==> config.mk <==
export PLATFORM = asap7
export DESIGN_NAME = spi_master_flat
export DESIGN_NICKNAME = d
export VERILOG_FILES = /design/src/rtl/spi_pkg.sv /design/src/rtl/spi_master_if.sv /design/src/rtl/spi_clk_div.sv /design/src/rtl/spi_master.sv /design/src/flat_wrapper.sv
export SDC_FILE = /design/constraint.sdc
export NUM_CORES = 1
export LEC_CHECK = 0
export ABC_AREA = 0
export ABC_CLOCK_PERIOD_IN_PS = 260
export BUFFER_PORTS_ARGS = -buffer_cell BUFx2_ASAP7_75t_R
export CAP_MARGIN = 40
export CORE_AREA = 2 2 8.2 12.9
export CORNER = BC
export CTS_CLUSTER_SIZE = 12
export DETAILED_ROUTE_END_ITERATION = 7
export DIE_AREA = 0 0 10.2 14.9
export GPL_TIMING_DRIVEN = 0
export PLACE_DENSITY = 0.66
export SLEW_MARGIN = 0
export SYNTH_ARGS = -nofsm -noshare
export SYNTH_HDL_FRONTEND = slang
export SYNTH_HIERARCHICAL = 1
export SYNTH_MINIMUM_KEEP_SIZE = 0
export SYNTH_SLANG_ARGS = --single-unit
==> constraint.sdc <==
# times in ps, capacitances in fF
create_clock -name clk -period 260 [get_ports clk]
set_clock_uncertainty 20 [all_clocks]
set_input_delay 13 -clock clk [delete_from_list [all_inputs] [get_ports clk]]
set_output_delay 13 -clock clk [all_outputs]
set_load 1 [all_outputs]
==> src/rtl/spi_pkg.sv <==
// rtl/spi_pkg.sv - shared constants and FSM state type for the SPI master
package spi_pkg;

  localparam int   SPI_DATA_W = 8;
  localparam int   SPI_BITS   = 8;
  localparam logic SPI_CPOL   = 1'b0;
  localparam logic SPI_CPHA   = 1'b1;

  typedef enum logic [2:0] {
    IDLE,
    SETUP,
    SHIFT,
    HOLD,
    GAP
  } spi_state_t;

endpackage

==> src/rtl/spi_master_if.sv <==
// rtl/spi_master_if.sv - core-side byte handshake between the local core and the SPI master
interface spi_master_if;
  import spi_pkg::*;

  logic                  tx_valid;
  logic                  tx_ready;
  logic [SPI_DATA_W-1:0] tx_data;
  logic                  rx_valid;
  logic [SPI_DATA_W-1:0] rx_data;
  logic                  busy;

  modport master (
    output tx_valid, tx_data,
    input  tx_ready, rx_valid, rx_data, busy
  );

  modport slave (
    input  tx_valid, tx_data,
    output tx_ready, rx_valid, rx_data, busy
  );

endinterface

==> src/rtl/spi_clk_div.sv <==
// rtl/spi_clk_div.sv - half-period counter: counts 0..DIV-1, ticks on terminal count
module spi_clk_div #(
  parameter int unsigned DIV = 4
) (
  input  logic clk,
  input  logic reset,
  input  logic clear_i,
  output logic tick_o
);

  localparam int CW = (DIV > 1) ? $clog2(DIV) : 1;

  logic [CW-1:0] cnt_q, cnt_d;

  assign tick_o = (cnt_q == CW'(DIV - 1));

  // Wrapping on the tick also restarts the count for whatever state comes next.
  always_comb begin
    cnt_d = cnt_q + CW'(1);
    if (clear_i || tick_o) cnt_d = '0;
  end

  always_ff @(posedge clk) begin
    if (reset) cnt_q <= '0;
    else       cnt_q <= cnt_d;
  end

endmodule

==> src/rtl/spi_master.sv <==
// rtl/spi_master.sv - mode-1 MSB-first 8-bit SPI master with active-low chip select
// Optional feature: SPI_MASTER_LOOPBACK_EN adds a loopback input that samples mosi instead of miso.
module spi_master
  import spi_pkg::*;
#(
  parameter int unsigned CLK_DIV = 4
) (
  input  logic         clk,
  input  logic         reset,
  spi_master_if.slave  bus,
  output logic         sclk,
  output logic         cs,
  output logic         mosi,
  input  logic         miso
`ifdef SPI_MASTER_LOOPBACK_EN
  ,
  input  logic         loopback
`endif
);

  spi_state_t            state_q;
  logic [SPI_DATA_W-1:0] shift_q;
  logic [SPI_DATA_W-1:0] rx_sh_q;
  logic [SPI_DATA_W-1:0] rx_data_q;
  logic [3:0]            bit_cnt_q;
  logic                  sclk_q;
  logic                  cs_q;
  logic                  mosi_q;
  logic                  rx_valid_q;
  logic                  busy_q;
  logic                  tx_ready_q;
  logic                  tick;
  logic                  sample_bit;

  spi_clk_div #(.DIV(CLK_DIV)) u_clk_div (
    .clk     (clk),
    .reset   (reset),
    .clear_i (state_q == IDLE),
    .tick_o  (tick)
  );

`ifdef SPI_MASTER_LOOPBACK_EN
  logic lb_q;
  assign sample_bit = lb_q ? mosi_q : miso;
`else
  assign sample_bit = miso;
`endif

  assign sclk         = sclk_q;
  assign cs           = cs_q;
  assign mosi         = mosi_q;
  assign bus.tx_ready = tx_ready_q;
  assign bus.rx_valid = rx_valid_q;
  assign bus.rx_data  = rx_data_q;
  assign bus.busy     = busy_q;

  always_ff @(posedge clk) begin
    if (reset) begin
      state_q    <= IDLE;
      shift_q    <= '0;
      rx_sh_q    <= '0;
      rx_data_q  <= '0;
      bit_cnt_q  <= '0;
      sclk_q     <= SPI_CPOL;
      cs_q       <= 1'b1;
      mosi_q     <= 1'b0;
      rx_valid_q <= 1'b0;
      busy_q     <= 1'b0;
      tx_ready_q <= 1'b1;
`ifdef SPI_MASTER_LOOPBACK_EN
      lb_q       <= 1'b0;
`endif
    end else begin
      rx_valid_q <= 1'b0;
      unique case (state_q)
        IDLE: begin
          if (bus.tx_valid && tx_ready_q) begin
            shift_q    <= bus.tx_data;
            bit_cnt_q  <= '0;
            cs_q       <= 1'b0;
            busy_q     <= 1'b1;
            tx_ready_q <= 1'b0;
            state_q    <= SETUP;
`ifdef SPI_MASTER_LOOPBACK_EN
            lb_q       <= loopback;
`endif
          end
        end
        SETUP: begin
          if (tick) begin
            sclk_q  <= 1'b1;
            mosi_q  <= shift_q[SPI_DATA_W-1];
            state_q <= SHIFT;
          end
        end
        SHIFT: begin
          // The low half-period after the last falling edge still belongs to SHIFT.
          if (tick) begin
            if (sclk_q) begin
              sclk_q    <= 1'b0;
              rx_sh_q   <= {rx_sh_q[SPI_DATA_W-2:0], sample_bit};
              shift_q   <= {shift_q[SPI_DATA_W-2:0], 1'b0};
              bit_cnt_q <= bit_cnt_q + 4'd1;
            end else if (bit_cnt_q == 4'(SPI_BITS)) begin
              mosi_q  <= 1'b0;
              state_q <= HOLD;
            end else begin
              sclk_q <= 1'b1;
              mosi_q <= shift_q[SPI_DATA_W-1];
            end
          end
        end
        HOLD: begin
          if (tick) begin
            cs_q       <= 1'b1;
            rx_data_q  <= rx_sh_q;
            rx_valid_q <= 1'b1;
            state_q    <= GAP;
          end
        end
        GAP: begin
          if (tick) begin
            busy_q     <= 1'b0;
            tx_ready_q <= 1'b1;
            state_q    <= IDLE;
          end
        end
        default: state_q <= IDLE;
      endcase
    end
  end

endmodule

==> src/flat_wrapper.sv <==
// flat-port wrapper written by rule: the top's interface ports become plain ports
module spi_master_flat import spi_pkg::*;
#(
  parameter int unsigned CLK_DIV = 4
)
  (clk, reset, sclk, cs, mosi, miso, bus_tx_valid, bus_tx_data, bus_tx_ready, bus_rx_valid, bus_rx_data, bus_busy);
  spi_master_if bus_i ();
  input  logic clk;
  input  logic reset;
  output logic sclk;
  output logic cs;
  output logic mosi;
  input  logic miso;
  input wire logic [$bits(bus_i.tx_valid)-1:0] bus_tx_valid;
  input wire logic [$bits(bus_i.tx_data)-1:0] bus_tx_data;
  output wire logic [$bits(bus_i.tx_ready)-1:0] bus_tx_ready;
  output wire logic [$bits(bus_i.rx_valid)-1:0] bus_rx_valid;
  output wire logic [$bits(bus_i.rx_data)-1:0] bus_rx_data;
  output wire logic [$bits(bus_i.busy)-1:0] bus_busy;
  assign bus_i.tx_valid = bus_tx_valid;
  assign bus_i.tx_data = bus_tx_data;
  assign bus_tx_ready = bus_i.tx_ready;
  assign bus_rx_valid = bus_i.rx_valid;
  assign bus_rx_data = bus_i.rx_data;
  assign bus_busy = bus_i.busy;
  spi_master #(.CLK_DIV(CLK_DIV)) u_core (.clk(clk), .reset(reset), .bus(bus_i), .sclk(sclk), .cs(cs), .mosi(mosi), .miso(miso));
endmodule
==> summary by stage, run 1 <==
Clock tree
The largest buffer count on any clock path is 2. The H-tree level count is 2. TritonCTS built the clock tree.

The number of buffers added for setup after CTS is 0. The total clock sinks is 39. The source-to-sink clock delay at the later pin of the worst-skew pair is a little over 40 ps. The master cell of the clock root buffer is BUFx2_ASAP7_75t_R.

Clock tree synthesis inserted a total of 5 buffers. After clock tree synthesis, the clock-pin slew on the worst setup and hold paths is ~28 ps.

Setup path
Together, buffers and inverters on the worst path number 3. The worst setup path is captured at a register. The cell at the slowest stage of the critical path is DFFHQNx1_ASAP7_75t_R. The cell family contributing the most delay on the critical path is buffers and inverters. Of all nets on the critical path, the largest fanout is 10.

The classification of the worst setup path is reg2reg. For the worst setup path, the data arrival time is roughly 220 ps. The required time of the critical path is 272 ps. The largest stage delay on the critical path is 50 ps. The critical path goes through NOR2x1 > BUFx6f > NAND2x1 > OR3x1 > BUFx3 > BUFx4f > NAND2x1 > OA211x2.

STA classifies the critical path startpoint as a register. The critical path's most frequent cell is NAND2x1_ASAP7_75t_R.

Timing
The number of endpoints with negative hold slack in the final report is 0. The highest achievable clock rate is roughly 4.7 GHz. The number of pins exceeding their max-slew limit in the final report is 0. The setup TNS after final layout is 0 ps. The tightest hold path in the finished design has a slack of between 2 and 3 ps. In the finished design, the share of the clock period the worst path needs comes to around four fifths. At the pin with the least slew margin, the transition time is ~44 ps. Setup repair after global routing left no endpoint under its margin. Headroom to the max-slew limit came out at ~86%. Setup violations remaining at the end of the flow were counted as 0. The minimum clock period is ~210 ps.

GRT
The largest net degree at the start of global routing is 13. In the global route stage, overall resource usage came out at under 10%. Global routing finished with a remaining overflow of 0. The first global-routing pass estimated a little under 900 um of wire.

The number of global-route vias before repair is 1931.

Floorplanning
For this configuration, the core starts out at a cell density of between 40% and 50%. The die width is about 10 um. The initialized floorplan defines 39 standard-cell rows. The die is ~15 um tall.

The die area is approximately 150 sq um. In this run the standard cell core region covers around 64 sq um. In this run the count of I/O pins placed on the die edge is 26.

Placed design
In this run, placement finished with an instance count of roughly 320. The count of buffers from port buffering is 25. The congestion estimate from routability-driven global placement came to 0.521.

After detailed placement, the total cell area comes to ~32 sq um. The estimated wirelength of the detail-placed design is approximately 380 um.

Pwr
VDD sags by at most around 2900 uV. In this run, flip-flops and latches consume between 50% and 60% of the power. The reported leakage power is 22.2 nW. The total power after layout is approximately 0.5 mW. The fraction of power consumed by combinational cells is approximately a fifth. The internal power of the cells is approximately 0.36 mW. The cell area power density is 14300 nW/um^2. The net switching power is ~0.13 mW. In this run switching power makes up 27.1% of total power. The share of total power dissipated in the clock network is between 20% and 30%.

Yosys
Synthesis instantiated 31 different standard cells from the library. Synthesis produced a netlist with a net count of 225. The instance count of the mapped netlist is about 210.

The total standard cell area after synthesis is 27.5 sq um. The sequential share of the synthesized area is 41.4%. The biggest area contributor in the post-synthesis netlist is DFFHQNx1_ASAP7_75t_R.

The post-synthesis area per instance is 0.129 sq um. Counting flops with an async set or reset pin after synthesis yields a share of 0%. Summed over its instances, the top area cell type makes up 41.4% of the synthesized netlist area. The Yosys step of the flow raised 34 warnings. By area the synthesized netlist is led by DFFHQNx1_ASAP7_75t_R 41%, OA211x2_ASAP7_75t_R 10%, NAND2x1_ASAP7_75t_R 8.3%. After synthesis the netlist holds a flip-flop and latch count of 39. The main flop type after synthesis is DFFHQNx1_ASAP7_75t_R.

Layout
The finished layout holds ~350 standard cells, fillers aside. The area of all sequential standard cells is between 10 and 15 sq um. The most common cell after layout, fill and taps aside is BUFx2_ASAP7_75t_R. The area of combinational cells with multiple inputs is 13.2 sq um.

The net count of the finished layout is roughly 280. The total inserted antenna cells is 0. Counting the fill cells in the layout gives roughly 370. Leaving out fill and tap cells, the most frequent cells in the layout are 60 x BUFx2_ASAP7_75t_R, 39 x DFFHQNx1_ASAP7_75t_R, 28 x INVx1_ASAP7_75t_R. From synthesis to final layout, the design area changed by 24.1%.

After routing the design area is roughly 34 sq um. Cells with a size suffix above 1 make up 44.4% of the layout.

Drt
The number of DRC violations after detailed-routing iteration 0 is 42. The via density per instance is 5.61. The detailed-route DRC error count is 0. The total via count in the routed design is about 2000.

For this run, the detailed router's first-pass iteration total came to 3. The detailed-route wire length per cell is ~1.5 um. The routed design has 520 um of wire.

The residual antenna-violating net count after detailed routing is 0.

Outcome
The flow ran to the end, and the final reports show no timing, DRC or antenna violations.

Hold path
The path category of the worst min-delay check is in2reg.

Flow run
Max-cap violations in this run came to 0.
[kinds of logic after synthesis]
family / synth area share (%)
flops: 41.4
xor+xnor: 1.27
simple gates: 26.3
compound gates: 20.3
buf+inv: 10.8
[per-layer routing]
metal	share of wire [%]	track usage [%]	routed length [um]	up-vias
M1	-	-	-	819
M2	37	8.58	193	1045
M3	50	8.96	261	66
M4	7.3	2.06	38	23
M5	5.2	2.16	27	0
M6	0	0	0	0
M7	0	0	0	-
[final timing paths]
path | slack (ps) | endpoint | start | depth (start not counted)
worst max register to register | 48 | u_core/bus.rx_data[7] | u_core/u_clk_div/cnt_q[0] | 8
worst min-delay path | 3 | u_core/shift_q[0] | bus_tx_data[0] | 5
worst max-delay path | 48 | u_core/bus.rx_data[7] | u_core/u_clk_div/cnt_q[0] | 8
worst min register to register | 28 | u_core/cs | u_core/cs | 2
[cell type report]
class	count	share of cell area, %
timing repair buffer	49	10.5
sequential	39	33.3
clock inverter	1	0.214
buffer	15	4.87
multi-input combinational	130	38.5
inverter	29	3.80
clock buffer	7	2.09
tap	78	6.67
[tightest hold or removal path, cell delays in order]
cell and delay [ps]:
BUFx2_ASAP7_75t_R 10, BUFx2_ASAP7_75t_R 12, AND5x1_ASAP7_75t_R 16, AO21x1_ASAP7_75t_R 11, AND2x2_ASAP7_75t_R 13
[power groups by stage]
stage	Clock [mW]	Sequential (mW)	Combinational [mW]
2_1_floorplan	0	0.262	0.0695
3_3_place_gp	0	0.263	0.0832
4_1_cts	0.145	0.254	0.0915
6_report	0.143	0.254	0.0919
3_5_place_dp	0	0.263	0.0833
5_1_grt	0.152	0.255	0.0960
[flip-flops by register name, summed over array words and instances (netlist names)]
signal / flops
u_core/sclk: 1
u_core/mosi: 1
u_core/bus.rx_data: 8
u_core/rx_sh_q: 8
u_core/cs: 1
u_core/u_clk_div/cnt_q: 2
u_core/bus.rx_valid: 1
u_core/bus.busy: 1
u_core/state_q: 3
u_core/bit_cnt_q: 4
u_core/bus.tx_ready: 1
u_core/shift_q: 8
[repair_timing]
action                    in CTS  in global routing
hold buffers                  23                  1
hold endpoints to repair      17                  1
gates resized for setup        0                  0
[through the flow]
stage	utilization, %	worst slack, ps
CTS	53.0	46.9
global route	53.1	38.6
floorplan	-	58.4
finish	53.1	47.6
global placement	49.1	49.3
detailed placement	49.1	48.2
[cell usage after synthesis (all sizes together) (3+ instances only)]
library cell	n
AND2	13
AND3	13
AO21	14
AOI21	3
BUF	15
DFFHQN	39
INV	29
NAND2	26
NOR2	11
OA21	4
OA211	24
OAI21	3
OR3	7
No activity file was read; power rests on OpenSTA's default activity.
==> run 2: changes to the inputs <==
ABC_AREA = 1   (was 0)
ABC_CLOCK_PERIOD_IN_PS = 180   (was 260)
CORE_AREA = 2 2 8.6 13.7   (was 2 2 8.2 12.9)
DIE_AREA = 0 0 10.6 15.7   (was 0 0 10.2 14.9)
PLACE_DENSITY = 0.68   (was 0.66)
clock period = 180 ps   (was 260 ps; I/O delays follow)
==> run 2 against run 1 <==
Effect of this change: register-to-register slack worse by 62 ps; largest power group is now combinational cells; non-clock buffer count rose by 32; cell count is 22% higher; wire length grew 23%; the flow now finishes with violations (setup timing); largest cell class unchanged; sequential share of layout area shrank 6.4 points; final area rose by 24%.
==> summary by stage, run 2 <==
Timing
The worst-margin pin slew is 51.4 ps (was 44.3 ps). The highest achievable clock rate came to 5.14 GHz (was 4.71 GHz). The worst setup slack after layout is -14.6 ps (was 47.6 ps). The minimum clock period is 195 ps (was 212 ps). The setup TNS after final layout came to -269 ps (was 0 ps). Unrepaired setup endpoints after global routing: true (was false).

The number of endpoints with negative hold slack in the final report is 0 (unchanged). The worst slew margin relative to its limit came to 83.9% (was 86.2%). The worst hold slack after final layout is 1.50 ps (was 2.53 ps). The post-route fraction of the period consumed by the critical path came to 108% (was 81.7%). The final count of negative-setup-slack endpoints came to 31 (was 0).

The number of pins exceeding their max-slew limit in the final report is 0 (unchanged).

GRT
The number of global-route vias before repair came to 2359 (was 1931). The largest net degree at the start of global routing is 14 (was 13). The global-route congestion overflow total is 0 (unchanged). The wire length of the first global-routing pass was 1050 um (was 874 um). The overall routing resource usage is 4.90% (was 4.45%).

Layout
The post-route cell area is 42.4 sq um (was 34.1 sq um). The growth of design area from synthesis to finish is 33.9% (was 24.1%). The total inserted antenna cells was 0 (unchanged). The net total in the final layout is 351 (was 281). Commonest cells after routing, fill and taps aside: 60 x BUFx2_ASAP7_75t_R, 40 x INVx1_ASAP7_75t_R, 38 x DFFHQNx1_ASAP7_75t_R (was 60 x BUFx2_ASAP7_75t_R, 39 x DFFHQNx1_ASAP7_75t_R, 28 x INVx1_ASAP7_75t_R). The most common cell after layout, fill and taps aside is BUFx2_ASAP7_75t_R (unchanged).

The count of non-filler cells in the finished layout is 424 (was 348). The proportion of layout cells with a drive suffix above 1 is 46.8% (was 44.4%).

Setup path
The logic depth of the worst register-to-register path is 8 (unchanged). The arrival time at the worst endpoint is 210 ps (was 224 ps). The sort of element at the start of the critical path is a register (unchanged).

The required time of the critical path came to 196 ps (was 272 ps). The largest driver fanout on the critical path came to 7 (was 10). The kind of end point of the critical path is a register (unchanged). The classification of the worst setup path is reg2reg (unchanged).

Clock tree
The largest buffer count on any clock path is 2 (unchanged). The CTS tree is done (unchanged). The H-tree level count is 2 (unchanged). The source-to-sink clock delay at the later pin of the worst-skew pair is 44 ps (was 40 ps).

The total clock sinks was 39 (unchanged). The master cell of the clock root buffer is BUFx4_ASAP7_75t_R (was BUFx2_ASAP7_75t_R). The clock input transition at the sequential cells of the worst setup and hold paths came to 21 ps (was 28 ps). The number of CTS-inserted buffers was 5 (unchanged).

Yosys
The count of cell types in the netlist is 27 (was 31). The most numerous cell in the Yosys netlist is INVx1_ASAP7_75t_R (was DFFHQNx1_ASAP7_75t_R). The synthesized netlist net count is 262 (was 225). The main flop type after synthesis is DFFHQNx1_ASAP7_75t_R (unchanged). Most frequent cells after synthesis: 44 x INVx1_ASAP7_75t_R, 39 x DFFHQNx1_ASAP7_75t_R, 28 x AOI21x1_ASAP7_75t_R (was 39 x DFFHQNx1_ASAP7_75t_R, 28 x INVx1_ASAP7_75t_R, 26 x NAND2x1_ASAP7_75t_R).

Most area-consuming cells after synthesis: DFFHQNx1_ASAP7_75t_R 36%, AOI21x1_ASAP7_75t_R 10%, NAND2x2_ASAP7_75t_R 6.5% (was DFFHQNx1_ASAP7_75t_R 41%, OA211x2_ASAP7_75t_R 10%, NAND2x1_ASAP7_75t_R 8.3%). The total standard cell area after synthesis is 31.6 sq um (was 27.5 sq um). The sequential share of the synthesized area is 36.0% (was 41.4%). The instance count of the mapped netlist came to 250 (was 213). The post-synthesis area per instance is 0.126 sq um (was 0.129 sq um).

The share of flip-flops with an asynchronous set or reset came to 0% (unchanged). The post-synthesis register bit count is 39 (unchanged). The biggest area consumer among synthesized cells is DFFHQNx1_ASAP7_75t_R (unchanged). The area share of the largest cell type after synthesis came to 36.0% (was 41.4%). The count of yosys warnings during synthesis was 34 (unchanged).

Drt
The detailed-route DRC error count is 0 (unchanged). The iteration count of the initial detailed-routing pass is 2 (was 3). The final wirelength is 640 um (was 520 um). The detailed-route wire length per cell came to 1.51 um (was 1.49 um). The via density per instance is 5.43 (was 5.61).

The residual antenna-violating net count after detailed routing was 0 (unchanged). The number of DRC violations after detailed-routing iteration 0 is 23 (was 42). The total via count in the routed design was 2304 (was 1953).

Floorplanning
The starting utilization of the core area came to 42.7% (was 42.8%). The count of standard-cell rows is 42 (was 39). The die span in y is 15.7 um (was 14.9 um). The die area was 166 sq um (was 152 sq um). The I/O pin count is 26 (unchanged). The area of the placeable core is 74.1 sq um (was 64.3 sq um). The die width is 10.6 um (was 10.2 um).

Pwr
The total power after layout is 1.66 mW (was 0.489 mW). The reported leakage power is 27.9 nW (was 22.2 nW). The worst ir drop on vdd came to 10500 uV (was 2880 uV). The cell area power density is 39100 nW/um^2 (was 14300 nW/um^2).

Placed design
The count of buffers from port buffering came to 25 (unchanged). The instance count after placement with tap cells included was 359 (was 316). The estimated wirelength of the detail-placed design was 437 um (was 378 um). The last weighted congestion value of the routability-driven placer was 0.531 (was 0.521).

The cell area reported after detailed placement is 36.1 sq um (was 31.6 sq um).

Flow run
The max-cap violation count came to 0 (unchanged).

Hold path
The number of cells traversed by the worst hold path is 6 (was 5). The path category of the worst min-delay check is in2reg (unchanged).

Outcome
The checks that failed: setup timing. Outcome: complete, but fails checks (was complete, no violations).
==> run 2: layout make-up <==
class                      instances  area, sq um
sequential                        39         11.4
clock inverter                     2        0.146
clock buffer                       6        0.948
tap                               84         2.45
multi-input combinational        151         17.0
timing repair buffer              82         6.53
fill                             397         31.7
inverter                          46         2.19
buffer                            14         1.68
==> run 2: worst paths after layout <==
path / startpoint / end / slack, ps
setup / recovery: u_core/state_q[0] / u_core/rx_sh_q[4] / -15
hold reg to reg: u_core/rx_sh_q[0] / u_core/bus.rx_data[0] / 22
setup reg to reg: u_core/state_q[0] / u_core/rx_sh_q[4] / -15
hold / removal: bus_tx_data[7] / u_core/shift_q[7] / 2
==> run 2: metrics by stage <==
stage	utilization, %	setup WS [ps]
6_report	57.2	-14.6
5_1_grt	57.2	-19.5
4_1_cts	56.1	-14.0
3_5_place_dp	48.7	-28.4
3_3_place_gp	48.7	-28.2
2_1_floorplan	-	-17.2
==> run 2: what timing repair did <==
action / 4_1_cts / 5_1_grt
hold buffers: 32 / 0
setup buffers: 18 / 5
resized for setup: 10 / 6
hold endpoints to repair: 19 / 0
endpoints found under the setup margin: 34 / 32
pin swaps: 9 / 12
gates cloned: 1 / 1
==> run 2: power breakdown <==
group          total [mW]  switching, mW  internal [mW]
clock network       0.268          0.122          0.146
logic               0.921          0.526          0.394
registers           0.469         0.0444          0.425
==> run 2: routing by layer <==
metal  vias to the layer above  track usage (%)  wire length [um]
M1                         966                -                 -
M2                        1259             7.99               206
M3                          60             12.0               380
M4                          19             1.71                33
M5                           0             1.68                20
M6                           0                0                 0
M7                           -                0                 0
==> run 2: critical path, cell delays in order (launching register included) <==
cell and delay, ps:
DFFHQNx2_ASAP7_75t_R 53, NAND2x2_ASAP7_75t_R 18, BUFx3_ASAP7_75t_R 17, NOR2x2_ASAP7_75t_R 10, NAND2x2_ASAP7_75t_R 11, NOR2x2_ASAP7_75t_R 11
BUFx6f_ASAP7_75t_R 17, AOI21x1_ASAP7_75t_R 9, OA21x2_ASAP7_75t_R 17
==> run 2: cell families (layout without fill, tap and decap cells) <==
group / after synthesis / count (layout) / share of synthesized area (%)
flip-flops: 39 / 39 / 36.0
AND/OR/NAND/NOR: 71 / 71 / 24.4
AO/OA/AOI/OAI: 79 / 79 / 27.8
XOR/XNOR: 1 / 1 / 0.553
buffers and inverters: 60 / 150 / 11.3
==> run 3: changes to the inputs <==
SKIP_CTS_REPAIR_TIMING = 1   (was not set)
==> run 3 against run 2 <==
Effect of this change: the run still ends with setup timing unresolved; critical endpoint is now u_core/shift_q[7]; fmax is 2.2% lower; setup slack worse by 4.3 ps; combinational power fell by 9.3%; highest routed layer unchanged; die area stayed put; sequential cell count unchanged; utilization is 0.49 points lower; first-iteration DRC count is 61% higher.
==> summary by stage, run 3 (synthesized netlist as in run 2, its figures left out) <==
Outcome
Outcome: complete, but fails checks (unchanged). Violated checks: setup timing (unchanged).

Drt
The number of DRC violations after detailed-routing iteration 0 is 37 (was 23). The final wirelength was 615 um (was 640 um). The residual antenna-violating net count after detailed routing was 0 (unchanged). The detailed-route wire length per cell is 1.46 um (was 1.51 um). The total via count in the routed design came to 2269 (was 2304). The iteration count of the initial detailed-routing pass is 2 (unchanged). The detailed-route DRC error count is 0 (unchanged). The via density per instance is 5.38 (was 5.43).

Pwr
The cell area power density is 37500 nW/um^2 (was 39100 nW/um^2). The worst ir drop on vdd is 11200 uV (was 10500 uV). The reported leakage power is 27.7 nW (was 27.9 nW). The total power after layout was 1.57 mW (was 1.66 mW).

Layout
The count of non-filler cells in the finished layout is 422 (was 424). Commonest cells after routing, fill and taps aside: 63 x BUFx2_ASAP7_75t_R, 42 x INVx1_ASAP7_75t_R, 38 x DFFHQNx1_ASAP7_75t_R (was 60 x BUFx2_ASAP7_75t_R, 40 x INVx1_ASAP7_75t_R, 38 x DFFHQNx1_ASAP7_75t_R). The net total in the final layout is 349 (was 351). The post-route cell area was 42.0 sq um (was 42.4 sq um). The total inserted antenna cells was 0 (unchanged). The end-of-flow core utilization is 56.7% (was 57.2%). The most common cell after layout, fill and taps aside is BUFx2_ASAP7_75t_R (unchanged).

The proportion of layout cells with a drive suffix above 1 is 45.0% (was 46.8%). The growth of design area from synthesis to finish is 32.8% (was 33.9%).

Placed design
The last weighted congestion value of the routability-driven placer came to 0.531 (unchanged). The setup slack at placement was -28.4 ps (unchanged). The estimated wirelength of the detail-placed design is 437 um (unchanged). The cell area reported after detailed placement is 36.1 sq um (unchanged).

The instance count after placement with tap cells included is 359 (unchanged). The count of buffers from port buffering is 25 (unchanged).

Timing
The final count of negative-setup-slack endpoints is 31 (unchanged). The post-route fraction of the period consumed by the critical path was 111% (was 108%). The number of endpoints with negative hold slack in the final report was 0 (unchanged).

The worst slew margin relative to its limit is 84.0% (was 83.9%). The setup TNS after final layout is -397 ps (was -269 ps). The worst-margin pin slew came to 51.1 ps (was 51.4 ps). The minimum clock period was 199 ps (was 195 ps). The number of pins exceeding their max-slew limit in the final report is 0 (unchanged). The highest achievable clock rate is 5.03 GHz (was 5.14 GHz). Unrepaired setup endpoints after global routing: true (unchanged). The worst hold slack after final layout came to 0.432 ps (was 1.50 ps).

The worst setup slack after layout is -18.9 ps (was -14.6 ps).

Clock tree
The master cell of the clock root buffer is BUFx4_ASAP7_75t_R (unchanged). The clock input transition at the sequential cells of the worst setup and hold paths is 20 ps (was 21 ps). The largest buffer count on any clock path is 2 (unchanged). The total clock sinks came to 39 (unchanged). The H-tree level count is 2 (unchanged).

The source-to-sink clock delay at the later pin of the worst-skew pair was 43 ps (was 44 ps). The CTS tree is done (unchanged). The number of CTS-inserted buffers was 5 (unchanged).

Floorplanning
The starting utilization of the core area is 42.7% (unchanged). The die area is 166 sq um (unchanged). The area of the placeable core is 74.1 sq um (unchanged). The I/O pin count is 26 (unchanged).

The die width is 10.6 um (unchanged). The count of standard-cell rows is 42 (unchanged). The die span in y is 15.7 um (unchanged).

Setup path
The largest driver fanout on the critical path was 10 (was 7). The classification of the worst setup path was reg2reg (unchanged). The critical path's most frequent cell is NAND2x2_ASAP7_75t_R. Worst-path cell chain: NAND2x2 > INVx4 > NAND2x2 > OAI22x1 > NOR2x2 > BUFx12f > NAND2x2 > AOI21x1 (was NAND2x2 > BUFx3 > NOR2x2 > NAND2x2 > NOR2x2 > BUFx6f > AOI21x1 > OA21x2). The setup slack of the worst register-to-register path is -19 ps (was -15 ps). The sort of element at the start of the critical path was a register (unchanged). The largest stage delay on the critical path is 52 ps (was 53 ps). The kind of end point of the critical path is a register (unchanged). The cell at the slowest stage of the critical path was DFFHQNx2_ASAP7_75t_R (unchanged).

The arrival time at the worst endpoint is 211 ps (was 210 ps). The endpoint of the worst register-to-register path is u_core/shift_q[7] (was u_core/rx_sh_q[4]). The logic depth of the worst register-to-register path was 8 (unchanged). The critical register-to-register path startpoint is u_core/state_q[0] (unchanged).

The required time of the critical path is 192 ps (was 196 ps).

Flow run
The max-cap violation count came to 0 (unchanged).

Hold path
The end of the worst hold path was u_core/shift_q[3] (was u_core/shift_q[7]). The path category of the worst min-delay check is in2reg (unchanged). The startpoint of the most critical hold path is bus_tx_data[3] (was bus_tx_data[7]). The number of cells traversed by the worst hold path is 6 (unchanged).

GRT
The largest net degree at the start of global routing is 14 (unchanged). The global-route congestion overflow total came to 0 (unchanged). The wire length of the first global-routing pass is 937 um (was 1050 um). The overall routing resource usage came to 4.39% (was 4.90%). The number of global-route vias before repair came to 2057 (was 2359).
[run 3: changes by cell type in the layout (fill, tap and decap cells not counted), sizes merged]
cell  delta
BUF      -2
[run 3: worst max-delay path by stage]
stage / from / endpoint / slack, ps
global route: u_core/state_q[0] / u_core/shift_q[7] / -25
finish: u_core/state_q[0] / u_core/shift_q[7] / -19
floorplan: u_core/state_q[0] / u_core/rx_sh_q[5] / -17
detailed placement: u_core/state_q[0] / u_core/rx_sh_q[5] / -28
CTS: u_core/state_q[0] / u_core/shift_q[7] / -28
global placement: u_core/state_q[0] / u_core/rx_sh_q[5] / -28
[run 3: area by class of cell]
type,instances,area (sq um)
fill,413,32.1
multi-input combinational,151,16.9
sequential,39,11.4
timing repair buffer,80,6.39
tap,84,2.45
inverter,46,2.13
buffer,14,1.63
clock buffer,6,0.948
clock inverter,2,0.146
[run 3: worst max-delay path: cells and delay by family (launching register included)]
family	cells	cell delay, ps
AO/OA/AOI/OAI	2	27
buffers and inverters	2	29
flip-flops	1	52
AND/OR/NAND/NOR	4	54
[run 3: power breakdown]
part | total (mW) | internal, mW | switching, mW
sequential | 0.472 | 0.425 | 0.0468
clock | 0.267 | 0.146 | 0.121
combinational | 0.835 | 0.343 | 0.492
total | 1.57 | 0.914 | 0.660
[run 3: routing by layer]
layer	vias up	global-route usage, %	routed length (um)
M2	1230	7.41	201
M1	962	-	-
M7	-	0	0
M6	0	0	0
M3	58	10.0	354
M5	0	2.02	25
M4	19	1.76	34
